==> src/rtl/vector_fetch_ctrl.sv <==
// Exception/interrupt front end: picks the highest-priority event, reads its handler PC
// from the vector table ROM and offers it to fetch with a req/ack handshake until ERET.
module vector_fetch_ctrl #(
   parameter int unsigned DATA_WIDTH = 32,
   parameter int unsigned ADDR_WIDTH = 4,
   parameter int unsigned IRQ_LINES  = 8,
   parameter int unsigned IRQ_BASE   = 8
) (
   input  logic                  i_clk,
   input  logic                  i_rst,
   input  logic                  i_exc,
   input  logic [ADDR_WIDTH-1:0] i_exc_code,
   input  logic [IRQ_LINES-1:0]  i_irq,
   input  logic                  i_ie,
   input  logic                  i_eret,
   input  logic                  i_ack,
   input  logic [DATA_WIDTH-1:0] i_vec_data,
   output logic [ADDR_WIDTH-1:0] o_vec_addr,
   output logic                  o_req,
   output logic [DATA_WIDTH-1:0] o_target_pc,
   output logic [ADDR_WIDTH-1:0] o_cause,
   output logic                  o_busy
);

   localparam logic [1:0] IDLE    = 2'd0;
   localparam logic [1:0] FETCH   = 2'd1;
   localparam logic [1:0] PRESENT = 2'd2;
   localparam logic [1:0] HANDLER = 2'd3;

   // IRQ indices must fit the vector table without wrapping
   if (IRQ_BASE + IRQ_LINES > 2**ADDR_WIDTH) begin : g_bad_irq_range
      $error("vector_fetch_ctrl: IRQ_BASE+IRQ_LINES exceeds vector table size");
   end

   logic [1:0]            state_q, state_d;
   logic [ADDR_WIDTH-1:0] vec_addr_d, cause_d;
   logic [DATA_WIDTH-1:0] pc_d;
   logic                  req_d, busy_d;
   logic                  irq_hit;
   logic [ADDR_WIDTH-1:0] irq_cause;

   // Lowest-numbered active line wins: scan downward so the last hit is the lowest
   always_comb begin
      irq_hit   = 1'b0;
      irq_cause = '0;
      for (int i = int'(IRQ_LINES) - 1; i >= 0; i--) begin
         if (i_irq[i]) begin
            irq_hit   = 1'b1;
            irq_cause = ADDR_WIDTH'(IRQ_BASE + 32'(i));
         end
      end
   end

   always_comb begin
      state_d    = state_q;
      vec_addr_d = o_vec_addr;
      cause_d    = o_cause;
      pc_d       = o_target_pc;
      req_d      = o_req;
      busy_d     = o_busy;
      case (state_q)
         IDLE: begin
            if (i_exc) begin
               vec_addr_d = i_exc_code;
               cause_d    = i_exc_code;
               busy_d     = 1'b1;
               state_d    = FETCH;
            end else if (i_ie && irq_hit) begin
               vec_addr_d = irq_cause;
               cause_d    = irq_cause;
               busy_d     = 1'b1;
               state_d    = FETCH;
            end
         end
         FETCH: begin
            pc_d    = i_vec_data;
            req_d   = 1'b1;
            state_d = PRESENT;
         end
         PRESENT: begin
            if (i_ack) begin
               req_d   = 1'b0;
               state_d = HANDLER;
            end
         end
         HANDLER: begin
            // A nested exception outranks a simultaneous ERET
            if (i_exc) begin
               vec_addr_d = i_exc_code;
               cause_d    = i_exc_code;
               state_d    = FETCH;
            end else if (i_eret) begin
               busy_d  = 1'b0;
               state_d = IDLE;
            end
         end
         default: state_d = IDLE;
      endcase
   end

   always_ff @(posedge i_clk or posedge i_rst) begin
      if (i_rst) begin
         state_q     <= IDLE;
         o_vec_addr  <= '0;
         o_cause     <= '0;
         o_target_pc <= '0;
         o_req       <= 1'b0;
         o_busy      <= 1'b0;
      end else begin
         state_q     <= state_d;
         o_vec_addr  <= vec_addr_d;
         o_cause     <= cause_d;
         o_target_pc <= pc_d;
         o_req       <= req_d;
         o_busy      <= busy_d;
      end
   end

endmodule

==> config.mk <==
export PLATFORM = asap7
export DESIGN_NAME = vector_fetch_ctrl
export DESIGN_NICKNAME = d
export VERILOG_FILES = /design/src/rtl/vector_fetch_ctrl.sv
export SDC_FILE = /design/constraint.sdc
export NUM_CORES = 1
export LEC_CHECK = 0
export BUFFER_PORTS_ARGS = -buffer_cell BUFx2_ASAP7_75t_R
export CAP_MARGIN = 30
export CELL_PAD_IN_SITES_DETAIL_PLACEMENT = 1
export CELL_PAD_IN_SITES_GLOBAL_PLACEMENT = 2
export CORE_MARGIN = 1
export CORE_UTILIZATION = 31
export CORNER = WC
export DETAILED_ROUTE_END_ITERATION = 12
export PLACE_DENSITY_LB_ADDON = 0.12
export SLEW_MARGIN = 20
export SYNTH_ARGS = -nofsm -noshare
export SYNTH_HDL_FRONTEND = slang
export SYNTH_SLANG_ARGS = --single-unit
export TNS_END_PERCENT = 1
==> constraint.sdc <==
# times in ps, capacitances in fF
create_clock -name i_clk -period 650 [get_ports i_clk]
set_input_delay 32.5 -clock i_clk [delete_from_list [all_inputs] [get_ports i_clk]]
set_output_delay 32.5 -clock i_clk [all_outputs]
set_load 5 [all_outputs]
==> results of run 1 <==
## state kept, by name, summed over array words and instances, names as in the netlist
| register | cells |
|---|---|
| o_cause | 4 |
| o_target_pc | 32 |
| o_busy | 1 |
| o_req | 1 |
| state_q | 2 |
## worst max-delay path, stage by stage, from the launching register on
cell and delay, ps:
DFFASRHQNx1 162, NOR2x1 75, OA21x2 52, AOI21x1 61, AOI21x1 33, AOI22x1 25, BUFx2 33
## routing by layer
metal | vias up | track usage (%) | part of all wire, %
M7 | - | 0 | 0
M6 | 0 | 0 | 0
M5 | 0 | 3.275 | 6.2
M4 | 53 | 2.335 | 7.8
M3 | 118 | 12.32 | 48
M2 | 1320 | 12.81 | 37
M1 | 1012 | - | -
## worst paths after layout
check,from,to,cells after the start
hold / removal,i_exc,state_q[1],3
setup / recovery,state_q[1],o_cause[0],6
setup reg to reg,state_q[1],o_cause[0],6
hold reg to reg,o_req,o_req,1
min in group asynchronous,i_rst,state_q[0],4
max in group asynchronous,i_rst,o_target_pc[28],5
## metrics by stage
| stage | hold slack, ps | setup slack, ps | instances |
|---|---|---|---|
| floorplan | 46.06 | 293.2 | 249 |
| detailed placement | 61.37 | 205.8 | 399 |
| finish | 3.402 | 186.7 | 472 |
| CTS | 0.1075 | 181.6 | 447 |
| global placement | 61.59 | 211.0 | 399 |
| global route | 0.5385 | 161.6 | 472 |
## final cells by class
| cell class | instances | area (um2) | share of cell area [%] |
|---|---|---|---|
| flip-flops and latches | 40 | 15.16 | 34.56 |
| clock buffers | 7 | 0.6415 | 1.462 |
| repair buffers | 161 | 11.78 | 26.85 |
| multi-input cells | 107 | 10.41 | 23.73 |
| tie cells | 40 | 1.750 | 3.988 |
| inverters | 47 | 2.085 | 4.752 |
| well taps | 70 | 2.041 | 4.653 |
## report_power, final
| group | internal, mW | leakage, nW | total (mW) | switching (mW) |
|---|---|---|---|---|
| clock | 0.0124 | 9.90 | 0.0301 | 0.0178 |
| sequential | 0.103 | 106 | 0.117 | 0.0131 |
| combinational | 0.0968 | 285 | 0.224 | 0.127 |
## cells in the mapped netlist (2+ instances only)
master	n	area share, %
INVx1	47	7.1
DFFASRHQNx1	40	53
OA21x2	39	14
AO21x1	36	11
BUFx2	14	3.5
NAND2x1	5	1.5
NOR2x1	5	1.5
AOI21x1	4	1.6
OR3x1	3	0.91
AOI22x1	2	1.0
OR2x2	2	0.61
OR4x1	2	0.71
## kinds of logic after synthesis
logic type             Yosys count  synth area share (%)
other                            1                0.1518
flip-flops                      40                 52.63
AND/OR/NAND/NOR                 21                 6.680
buffers and inverters           62                 11.08
AO/OA/AOI/OAI                   86                 29.45
## cells in the final DEF (no fill, tap or decap), drive strengths merged, types with 2 or more instances in the layout
cell / instances
DFFASRHQN: 40
OA21: 39
NOR2: 5
TIEHI: 40
AOI22: 2
BUF: 168
OR3: 3
OR4: 3
AOI21: 4
AO21: 37
INV: 47
OR2: 3
NAND2: 5
## timing repair
action | in CTS | in global routing
hold endpoints to repair | 49 | 25
resized for setup | 0 | 0
hold buffers | 41 | 25
==> run_summary.xml, run 1 <==
<?xml version="1.0" encoding="UTF-8"?>
<metrics>
  <group name="run_status">
    <metric name="status" unit="">finished clean</metric>
  </group>
  <group name="sta">
    <metric name="part_of_the_cycle_the_worst_path_needs" unit="%">71.27</metric>
    <metric name="pin_slew_with_the_least_headroom_to_its_limit" unit="ps">184.7</metric>
    <metric name="fmax" unit="MHz">2159</metric>
    <metric name="grt_setup_unrepaired" unit="">false</metric>
    <metric name="timing.final.hold_violations" unit="">0</metric>
    <metric name="finClkSkew" unit="ps">8.190</metric>
    <metric name="normalized_max_slew_margin" unit="%">42.29</metric>
    <metric name="report.final.slew_viol_count" unit="">0</metric>
    <metric name="period_needed" unit="ps">463.3</metric>
    <metric name="setup_viol" unit="">0</metric>
    <metric name="tns" unit="ps">0</metric>
  </group>
  <group name="synthesis">
    <metric name="dominantRegCellSynth" unit="">DFFASRHQNx1</metric>
    <metric name="post_synth_inst_count" unit="">210</metric>
    <metric name="yosysWarnings" unit="">1</metric>
    <metric name="synth_async_sr_flop_share" unit="%">100.0</metric>
    <metric name="ys_seq_area_share" unit="%">52.63</metric>
    <metric name="synthesis.area_per_instance" unit="um2">0.1372</metric>
    <metric name="netlist-cell-type-count" unit="">23</metric>
    <metric name="post_synth_instance_area" unit="um2">28.81</metric>
    <metric name="ys_seq_elements" unit="">40</metric>
  </group>
  <group name="setup_path">
    <metric name="timing.critical_path.fanout_max" unit="">14</metric>
    <metric name="start_kind" unit="">register</metric>
    <metric name="worst_ep_required_time" unit="ps">707</metric>
    <metric name="setup.worst_path.class" unit="">reg -&gt; reg</metric>
    <metric name="register_to_register_setup_slack" unit="ps">187</metric>
    <metric name="timing.critical_path.arrival" unit="ps">520</metric>
    <metric name="setup.worst_path.end_class" unit="">register</metric>
  </group>
  <group name="cts">
    <metric name="clock_sink_count" unit="">40</metric>
    <metric name="tritoncts" unit="">built</metric>
    <metric name="clk-insertion-delay-late" unit="ps">79</metric>
    <metric name="cts_setup_buffers" unit="">0</metric>
    <metric name="cts-buffers-inserted" unit="">5</metric>
    <metric name="cts_htree_levels" unit="">2</metric>
    <metric name="clk_pin_slew" unit="ps">51</metric>
    <metric name="clockRootBuffer" unit="">BUFx2</metric>
    <metric name="clock_tree.buffer_depth" unit="">2</metric>
  </group>
  <group name="detailed_routing">
    <metric name="wirelength" unit="um">705</metric>
    <metric name="sum_of_m3_wire_segment_lengths_after_detailed_routing" unit="um">340</metric>
    <metric name="m4_length" unit="um">55</metric>
    <metric name="remaining_drc_errors" unit="">0</metric>
    <metric name="detailedRoute.firstIterationViolations" unit="">49</metric>
    <metric name="ant_nets" unit="">0</metric>
    <metric name="route.detailed.vias_per_inst" unit="">5.303</metric>
    <metric name="routedLengthm2" unit="um">264</metric>
    <metric name="wl_per_cell" unit="um">1.494</metric>
    <metric name="via_count" unit="">2503</metric>
    <metric name="detail_route.first_pass.iterations" unit="">3</metric>
  </group>
  <group name="power">
    <metric name="leakage_component_of_the_power" unit="nW">400.9</metric>
    <metric name="p_per_area" unit="nW/um2">8448</metric>
    <metric name="vdd_drop_max" unit="mV">2.017</metric>
    <metric name="report.power.total" unit="mW">0.3706</metric>
  </group>
  <group name="global_routing">
    <metric name="gr-usage-all-layers" unit="%">6.246</metric>
    <metric name="grt_first_pass_wirelength" unit="mm">1.091</metric>
    <metric name="via_count_of_the_first_global_routing_pass" unit="">2559</metric>
    <metric name="largest_net_degree_at_the_start_of_global_routing" unit="">33</metric>
    <metric name="globalRoute.totalOverflow" unit="">0</metric>
  </group>
  <group name="cells_and_area">
    <metric name="area_growth_syn_to_layout" unit="%">52.28</metric>
    <metric name="finish.utilization" unit="%">48.30</metric>
    <metric name="final_layout_size_suffix_gt1_share" unit="%">53.73</metric>
    <metric name="num-fill-cells" unit="">712</metric>
    <metric name="antenna_cells_inserted" unit="">0</metric>
    <metric name="design_area" unit="um2">43.87</metric>
    <metric name="design.final.nets" unit="">452</metric>
  </group>
  <group name="die">
    <metric name="design.die.area" unit="um2">135.5</metric>
    <metric name="ios" unit="">92</metric>
    <metric name="placementRows" unit="">35</metric>
    <metric name="dieHeight" unit="um">11.64</metric>
    <metric name="die_w" unit="um">11.64</metric>
    <metric name="core-area" unit="um2">90.83</metric>
    <metric name="floorplan.initialDensity" unit="%">31.72</metric>
  </group>
  <group name="worst_hold_path">
    <metric name="hold_path.class" unit="">in -&gt; reg</metric>
  </group>
  <group name="placed_design">
    <metric name="placed_area" unit="um2">38.42</metric>
    <metric name="gp_routability_congestion" unit="">0.5090</metric>
    <metric name="dp.final_hpwl" unit="um">502.2</metric>
    <metric name="buffer_ports.inserted" unit="">91</metric>
  </group>
  <group name="flow_run">
    <metric name="drv_cap" unit="">0</metric>
  </group>
</metrics>
Note: power is estimated with default switching activity, not from simulation.
==> run 2, diff against run 1 <==
Settings changed: ABC_AREA set to 1, CORE_UTILIZATION 31 to 30.
Clock period 650 ps to 485 ps, I/O delays scaled along.
==> run 2 against run 1 <==
Net effect: die area is 4.6% higher; critical path depth is 2 higher; maximum frequency rose by 18%; non-clock buffer count grew 13; total power is 32% higher; clock skew shrank 0.059 ps; synthesized area increased by 2.1%; clock power grew 63%; wire length down 4.3%; sequential share of layout area is 1.7 points lower; sequential power grew 37%; via count down 1.2%.
==> run_summary.xml, run 2 <==
<?xml version="1.0" encoding="UTF-8"?>
<metrics>
  <group name="sta">
    <metric name="timing.final.hold_violations" unit="">0</metric>
    <metric name="part_of_the_cycle_the_worst_path_needs" unit="%">80.75</metric>
    <metric name="setup_viol" unit="">0</metric>
    <metric name="tns" unit="ps">0</metric>
    <metric name="pin_slew_with_the_least_headroom_to_its_limit" unit="ps">119.6</metric>
    <metric name="report.final.slew_viol_count" unit="">0</metric>
    <metric name="normalized_max_slew_margin" unit="%">62.64</metric>
    <metric name="fmax" unit="MHz">2553</metric>
    <metric name="finClkSkew" unit="ps">8.131</metric>
    <metric name="grt_setup_unrepaired" unit="">false</metric>
    <metric name="period_needed" unit="ps">391.6</metric>
  </group>
  <group name="synthesis">
    <metric name="yosys.area.top_type_share" unit="%">51.54</metric>
    <metric name="synth_fa_ha_area_share" unit="%">0</metric>
    <metric name="post_synth_most_frequent_cells" unit="">INVx1 (52), NOR2x1 (42), DFFASRHQNx1 (40)</metric>
    <metric name="dominantRegCellSynth" unit="">DFFASRHQNx1</metric>
    <metric name="yosysWarnings" unit="">1</metric>
    <metric name="post_synth_xor_area_fraction" unit="%">0</metric>
    <metric name="synth_async_sr_flop_share" unit="%">100.0</metric>
    <metric name="netlist-cell-type-count" unit="">21</metric>
    <metric name="synth_compound_area_share" unit="%">18.33</metric>
    <metric name="ys_seq_elements" unit="">40</metric>
    <metric name="post_synth_instance_area" unit="um2">29.42</metric>
    <metric name="synth_most_common_cell" unit="">INVx1</metric>
    <metric name="simple_gate_share_of_the_synthesized_area" unit="%">18.19</metric>
    <metric name="synth_comb_area_leader" unit="">compound AO/OA/AOI/OAI gates</metric>
    <metric name="synth_top_area_cell" unit="">DFFASRHQNx1</metric>
    <metric name="synthesis.area_per_instance" unit="um2">0.1337</metric>
    <metric name="netlist_top_cells_area" unit="">DFFASRHQNx1 (52%), NOR2x1 (12%), AO21x1 (10%)</metric>
    <metric name="ys_seq_area_share" unit="%">51.54</metric>
    <metric name="post_synth_inst_count" unit="">220</metric>
  </group>
  <group name="setup_path">
    <metric name="worst_path_max_delay_cell" unit="">DFFASRHQNx1</metric>
    <metric name="worst_ep_required_time" unit="ps">540</metric>
    <metric name="setup.worst_path.class" unit="">reg -&gt; reg</metric>
    <metric name="crit_path_cell_trace" unit="">NOR2x2, NOR2x2, INVx3, AND2x2, AOI21x1, BUFx2, AOI21x1, BUFx2</metric>
    <metric name="cpPeakStageDelay" unit="ps">135</metric>
    <metric name="setup.worst_path.end_class" unit="">register</metric>
    <metric name="worst_r2r_path_depth" unit="">8</metric>
    <metric name="register_to_register_setup_slack" unit="ps">93</metric>
    <metric name="timing.critical_path.fanout_max" unit="">6</metric>
    <metric name="timing.critical_path.arrival" unit="ps">447</metric>
    <metric name="r2r_end" unit="">o_cause[0]</metric>
    <metric name="critical_path.reg2reg.startpoint" unit="">state_q[1]</metric>
    <metric name="start_kind" unit="">register</metric>
  </group>
  <group name="run_status">
    <metric name="status" unit="">finished clean</metric>
  </group>
  <group name="worst_hold_path">
    <metric name="min_delay_worst_endpoint" unit="">state_q[0]</metric>
    <metric name="count_of_cells_along_the_worst_hold_path" unit="">3</metric>
    <metric name="hold_path.class" unit="">in -&gt; reg</metric>
    <metric name="hold_start" unit="">i_exc</metric>
  </group>
  <group name="die">
    <metric name="die_w" unit="um">11.90</metric>
    <metric name="core-area" unit="um2">95.53</metric>
    <metric name="floorplan.initialDensity" unit="%">30.80</metric>
    <metric name="placementRows" unit="">36</metric>
    <metric name="dieHeight" unit="um">11.90</metric>
    <metric name="design.die.area" unit="um2">141.7</metric>
    <metric name="ios" unit="">92</metric>
  </group>
  <group name="detailed_routing">
    <metric name="route.detailed.vias_per_inst" unit="">4.926</metric>
    <metric name="detail_route.first_pass.iterations" unit="">2</metric>
    <metric name="detailedRoute.firstIterationViolations" unit="">34</metric>
    <metric name="remaining_drc_errors" unit="">0</metric>
    <metric name="wl_per_cell" unit="um">1.345</metric>
    <metric name="via_count" unit="">2473</metric>
    <metric name="wirelength" unit="um">675</metric>
    <metric name="ant_nets" unit="">0</metric>
  </group>
  <group name="cts">
    <metric name="tritoncts" unit="">built</metric>
    <metric name="clock_sink_count" unit="">40</metric>
    <metric name="clk_pin_slew" unit="ps">59</metric>
    <metric name="clock_tree.buffer_depth" unit="">2</metric>
    <metric name="clockRootBuffer" unit="">BUFx2</metric>
    <metric name="clk-insertion-delay-late" unit="ps">81</metric>
    <metric name="post_cts.resized_instances" unit="">0</metric>
    <metric name="cts_setup_buffers" unit="">0</metric>
    <metric name="cts-buffers-inserted" unit="">5</metric>
    <metric name="cts_htree_levels" unit="">2</metric>
  </group>
  <group name="global_routing">
    <metric name="gr-usage-all-layers" unit="%">6.189</metric>
    <metric name="via_count_of_the_first_global_routing_pass" unit="">2706</metric>
    <metric name="globalRoute.totalOverflow" unit="">0</metric>
    <metric name="grt_first_pass_wirelength" unit="mm">1.137</metric>
    <metric name="largest_net_degree_at_the_start_of_global_routing" unit="">35</metric>
  </group>
  <group name="cells_and_area">
    <metric name="area_growth_syn_to_layout" unit="%">56.69</metric>
    <metric name="most_common_library_cell_in_the_layout_ignoring_fill_and_taps" unit="">BUFx2</metric>
    <metric name="registers_with_the_most_flip_flops" unit="">o_target_pc: 32 flops, o_cause: 4 flops, state_q: 2 flops</metric>
    <metric name="design.final.nets" unit="">479</metric>
    <metric name="antenna_cells_inserted" unit="">0</metric>
    <metric name="final_layout_size_suffix_gt1_share" unit="%">44.65</metric>
    <metric name="largest_register" unit="">o_target_pc</metric>
    <metric name="commonest_non_fill_non_tap_cells_in_the_layout" unit="">BUFx2 (174), INVx1 (51), NOR2x1 (42)</metric>
    <metric name="num-fill-cells" unit="">729</metric>
    <metric name="largest_register_ffs" unit="">32</metric>
  </group>
  <group name="placed_design">
    <metric name="buffer_ports.inserted" unit="">91</metric>
    <metric name="gp_routability_congestion" unit="">0.5062</metric>
    <metric name="dp.final_hpwl" unit="um">493.6</metric>
  </group>
  <group name="power">
    <metric name="vdd_drop_max" unit="mV">2.513</metric>
    <metric name="report.power.total" unit="mW">0.4878</metric>
    <metric name="p_per_area" unit="nW/um2">10580</metric>
    <metric name="leakage_component_of_the_power" unit="nW">425.1</metric>
  </group>
  <group name="flow_run">
    <metric name="drv_cap" unit="">0</metric>
  </group>
</metrics>
## run 2: cell count changes after synthesis, moves of 4 or more
cell / delta
BUFx2: -9
NAND2x1: +4
NOR2x1: +37
OAI21x1: +8
OA21x2: -37
BUFx3: +4
INVx1: +5
## run 2: where the power goes
part           internal [mW]  switching, mW  total, mW
combinational          0.111          0.168      0.279
clock                 0.0230         0.0260     0.0490
sequential             0.131         0.0283      0.160
total                  0.265          0.222      0.488
## run 2: stage by stage
step	setup slack (ps)	cells	cell area [um2]	hold WS [ps]	utilization (%)
after floorplan	134.3	259	31.13	34.84	-
after global placement	123.9	415	39.26	60.75	41.10
after detailed placement	115.6	415	39.26	61.00	41.10
after CTS	91.26	498	45.61	4.058	47.74
after global routing	78.19	502	46.10	0.3160	48.26
final	93.36	502	46.10	7.451	48.26
## run 2: worst max-delay path, delay by kind of cell, from the launching register on
kind | cells | cell delay, ps
simple gates | 3 | 117
flops | 1 | 135
buf+inv | 3 | 83
compound gates | 2 | 29
## run 2: cells by family (layout without fill, tap and decap cells)
logic type,count (synthesis),after routing
DFF,40,40
and+or+nand+nor,59,59
buffers and inverters,66,237
AOI/OAI and AO/OA,54,54
other,1,40
## run 2: metal layers
layer / routed length (um) / vias up / global-route usage [%] / part of all wire, %
M1: - / 1031 / - / -
M2: 254 / 1265 / 12.20 / 38
M3: 315 / 123 / 12.82 / 47
M4: 53 / 54 / 2.487 / 7.9
M5: 52 / 0 / 2.785 / 7.7
M6: 0 / 0 / 0 / 0
M7: 0 / - / 0 / 0
## run 2: final cells by class
| type | instances | area, um2 | area share (%) |
|---|---|---|---|
| well taps | 72 | 2.100 | 4.554 |
| inverters | 55 | 2.479 | 5.376 |
| tie cells | 40 | 1.750 | 3.795 |
| repair buffers | 174 | 12.99 | 28.18 |
| clock buffers | 7 | 0.7727 | 1.676 |
| multi-input cells | 113 | 10.75 | 23.31 |
| clock inverters | 1 | 0.1021 | 0.2214 |
| flip-flops and latches | 40 | 15.16 | 32.89 |
## run 2: timing repair
action / 4_1_cts / 5_1_grt
endpoints found under the setup margin: 0 / 0
hold buffers: 75 / 2
endpoints found under the hold margin: 72 / 7
## run 2: how the worst max path moves through the flow
stage | slack [ps] | from | to
after floorplan | 134 | state_q[0] | o_cause[1]
after global placement | 124 | state_q[0] | o_cause[1]
after detailed placement | 116 | state_q[1] | o_target_pc[15]
after CTS | 91 | state_q[1] | o_cause[0]
after global routing | 78 | state_q[1] | o_cause[0]
final | 93 | state_q[1] | o_cause[0]
==> run 3, diff against run 2 <==
Settings changed: CORE_UTILIZATION 30 to 27.
Clock period 485 ps to 330 ps, I/O delays scaled along.
==> run 3 against run 2 <==
Net effect: the flow now finishes with violations (setup timing); maximum frequency up 16%; total power increased by 52%; critical path type unchanged; critical path depth down 1; clock skew shrank 0.13 ps; design area up 3.2%; register-to-register slack worse by 100 ps; final cell count increased by 4.2%; core utilization down 3.6 points; combinational power increased by 60%; largest power group unchanged.
==> run_summary.xml, run 3 (synthesis gave the netlist of run 2 again) <==
<?xml version="1.0" encoding="UTF-8"?>
<metrics>
  <group name="sta">
    <metric name="part_of_the_cycle_the_worst_path_needs" unit="%">102.6</metric>
    <metric name="timing.final.hold_violations" unit="">0</metric>
    <metric name="setup_viol" unit="">5</metric>
    <metric name="worst_slack" unit="ps">-8.567</metric>
    <metric name="finClkSkew" unit="ps">8.001</metric>
    <metric name="normalized_max_slew_margin" unit="%">58.75</metric>
    <metric name="period_needed" unit="ps">338.6</metric>
    <metric name="grt_setup_unrepaired" unit="">true</metric>
    <metric name="pin_slew_with_the_least_headroom_to_its_limit" unit="ps">132.0</metric>
    <metric name="fmax" unit="MHz">2954</metric>
    <metric name="hold-worst-slack" unit="ps">5.478</metric>
    <metric name="report.final.slew_viol_count" unit="">0</metric>
  </group>
  <group name="placed_design">
    <metric name="gp_routability_congestion" unit="">0.4913</metric>
    <metric name="buffer_ports.inserted" unit="">91</metric>
    <metric name="dp.final_hpwl" unit="um">509.5</metric>
    <metric name="placement.setup.worst_slack" unit="ps">-12.05</metric>
  </group>
  <group name="setup_path">
    <metric name="worst_ep_required_time" unit="ps">381</metric>
    <metric name="worst_path_max_delay_cell" unit="">DFFASRHQNx1</metric>
    <metric name="critical_path.top_delay_family" unit="">flip-flops</metric>
    <metric name="worst_r2r_path_depth" unit="">7</metric>
    <metric name="r2r_end" unit="">o_cause[2]</metric>
    <metric name="crit_path_cell_trace" unit="">BUFx3, NOR2x2, INVx2, OA21x2, AOI21x1, NAND2x1, OAI21x1</metric>
    <metric name="setup.worst_path.class" unit="">reg -&gt; reg</metric>
    <metric name="cpPeakStageDelay" unit="ps">107</metric>
    <metric name="setup.worst_path.end_class" unit="">register</metric>
    <metric name="timing.critical_path.arrival" unit="ps">389</metric>
    <metric name="critical_path.reg2reg.startpoint" unit="">state_q[0]</metric>
    <metric name="register_to_register_setup_slack" unit="ps">-9</metric>
    <metric name="timing.critical_path.fanout_max" unit="">5</metric>
    <metric name="worst_setup_path_startpoint" unit="">state_q[0]</metric>
    <metric name="critPathBufInv" unit="">2</metric>
    <metric name="start_kind" unit="">register</metric>
  </group>
  <group name="cells_and_area">
    <metric name="largest_register" unit="">o_target_pc</metric>
    <metric name="commonest_non_fill_non_tap_cells_in_the_layout" unit="">BUFx2 (187), INVx1 (50), NOR2x1 (41)</metric>
    <metric name="largest_register_ffs" unit="">32</metric>
    <metric name="most_common_library_cell_in_the_layout_ignoring_fill_and_taps" unit="">BUFx2</metric>
    <metric name="antenna_cells_inserted" unit="">0</metric>
    <metric name="num-fill-cells" unit="">788</metric>
    <metric name="area_growth_syn_to_layout" unit="%">61.65</metric>
    <metric name="final_layout_size_suffix_gt1_share" unit="%">47.20</metric>
    <metric name="design.final.nets" unit="">496</metric>
    <metric name="registers_with_the_most_flip_flops" unit="">o_target_pc: 32 flops, o_cause: 4 flops, state_q: 2 flops</metric>
  </group>
  <group name="die">
    <metric name="die_w" unit="um">12.44</metric>
    <metric name="design.die.area" unit="um2">154.7</metric>
    <metric name="placementRows" unit="">38</metric>
    <metric name="dieHeight" unit="um">12.44</metric>
    <metric name="ios" unit="">92</metric>
    <metric name="floorplan.initialDensity" unit="%">27.66</metric>
    <metric name="core-area" unit="um2">106.4</metric>
  </group>
  <group name="global_routing">
    <metric name="via_count_of_the_first_global_routing_pass" unit="">2829</metric>
    <metric name="gr-usage-all-layers" unit="%">5.911</metric>
    <metric name="largest_net_degree_at_the_start_of_global_routing" unit="">23</metric>
    <metric name="globalRoute.totalOverflow" unit="">0</metric>
    <metric name="grt_first_pass_wirelength" unit="mm">1.202</metric>
  </group>
  <group name="detailed_routing">
    <metric name="remaining_drc_errors" unit="">0</metric>
    <metric name="detail_route.first_pass.iterations" unit="">2</metric>
    <metric name="wirelength" unit="um">702</metric>
    <metric name="route.detailed.vias_per_inst" unit="">4.971</metric>
    <metric name="ant_nets" unit="">0</metric>
    <metric name="m4_length" unit="um">57</metric>
    <metric name="detailedRoute.firstIterationViolations" unit="">61</metric>
    <metric name="wl_per_cell" unit="um">1.342</metric>
    <metric name="sum_of_m3_wire_segment_lengths_after_detailed_routing" unit="um">330</metric>
    <metric name="routedLengthm2" unit="um">269</metric>
    <metric name="via_count" unit="">2600</metric>
  </group>
  <group name="power">
    <metric name="power.share.switching" unit="%">45.05</metric>
    <metric name="combPwrFrac" unit="%">60.1</metric>
    <metric name="p_int" unit="mW">0.4074</metric>
    <metric name="vdd_drop_max" unit="mV">4.733</metric>
    <metric name="power.share.clock" unit="%">8.9</metric>
    <metric name="leakage_component_of_the_power" unit="nW">447.5</metric>
    <metric name="pwr-share-seq" unit="%">31.0</metric>
    <metric name="p_per_area" unit="nW/um2">15600</metric>
    <metric name="p_sw" unit="mW">0.3343</metric>
  </group>
  <group name="cts">
    <metric name="clock_tree.buffer_depth" unit="">2</metric>
    <metric name="clk_pin_slew" unit="ps">59</metric>
    <metric name="tritoncts" unit="">built</metric>
    <metric name="cts_htree_levels" unit="">2</metric>
    <metric name="clock_sink_count" unit="">40</metric>
    <metric name="clockRootBuffer" unit="">BUFx2</metric>
    <metric name="clk-insertion-delay-late" unit="ps">80</metric>
    <metric name="cts-buffers-inserted" unit="">5</metric>
  </group>
  <group name="worst_hold_path">
    <metric name="hold_path.class" unit="">in -&gt; async</metric>
  </group>
  <group name="run_status">
    <metric name="status" unit="">finished, violations left</metric>
    <metric name="violations_in_the_final_reports" unit="">setup timing</metric>
  </group>
  <group name="flow_run">
    <metric name="drv_cap" unit="">0</metric>
  </group>
</metrics>
run 3: repair_timing:
item,CTS,global route
hold buffers,81,1
gates cloned,2,0
endpoints found under the hold margin,57,1
setup endpoints to repair,36,6
pin swaps,2,2
resized for setup,5,1
setup buffers,3,0
run 3: routing by layer:
layer | part of all wire (%) | global-route usage [%] | up-vias
M1 | - | - | 1065
M6 | 0 | 0 | 0
M3 | 47 | 12.16 | 107
M7 | 0 | 0 | -
M2 | 38 | 12.19 | 1370
M5 | 6.4 | 2.531 | 0
M4 | 8.1 | 2.053 | 58
run 3: layout make-up:
type                    instances  area (um2)  area share [%]
repair buffers                191       14.35           30.17
clock buffers                   7      0.7144           1.502
tie cells                      40       1.750           3.679
flip-flops and latches         40       15.16           31.88
inverters                      55       2.493           5.242
multi-input cells             113       10.80           22.72
clock inverters                 1     0.07290          0.1533
well taps                      76       2.216           4.660
run 3: through the flow:
stage               area [um2]  instances  utilization, %  power [mW]  setup TNS, ps
floorplan                31.13        259               -      0.5522         -60.70
global placement         40.18        428           37.77      0.6488         -119.8
detailed placement       40.18        428           37.77      0.6516         -307.5
CTS                      47.47        522           44.63      0.7502         -47.76
global route             47.56        523           44.71      0.7765         -109.6
finish                   47.56        523           44.71      0.7422         -28.22
run 3: worst max-delay path by stage:
stage / depth (start not counted) / slack, ps / endpoint
after detailed placement: 6 / -12 / o_target_pc[25]
after global placement: 6 / -5 / o_target_pc[6]
after global routing: 7 / -27 / o_cause[2]
after CTS: 6 / -13 / o_cause[3]
after floorplan: 6 / -21 / o_cause[1]
final: 7 / -9 / o_cause[2]
run 3: worst min-delay path, stage by stage:
cell   delay, ps
BUFx2         23
BUFx2         26
BUFx2         27
INVx2         50
run 3: power groups by stage:
stage | clock [mW] | combinational (mW) | sequential (mW)
2_1_floorplan | 0 | 0.318 | 0.234
3_3_place_gp | 0 | 0.412 | 0.237
3_5_place_dp | 0 | 0.414 | 0.237
4_1_cts | 0.0680 | 0.451 | 0.231
5_1_grt | 0.0711 | 0.471 | 0.234
6_report | 0.0662 | 0.446 | 0.230
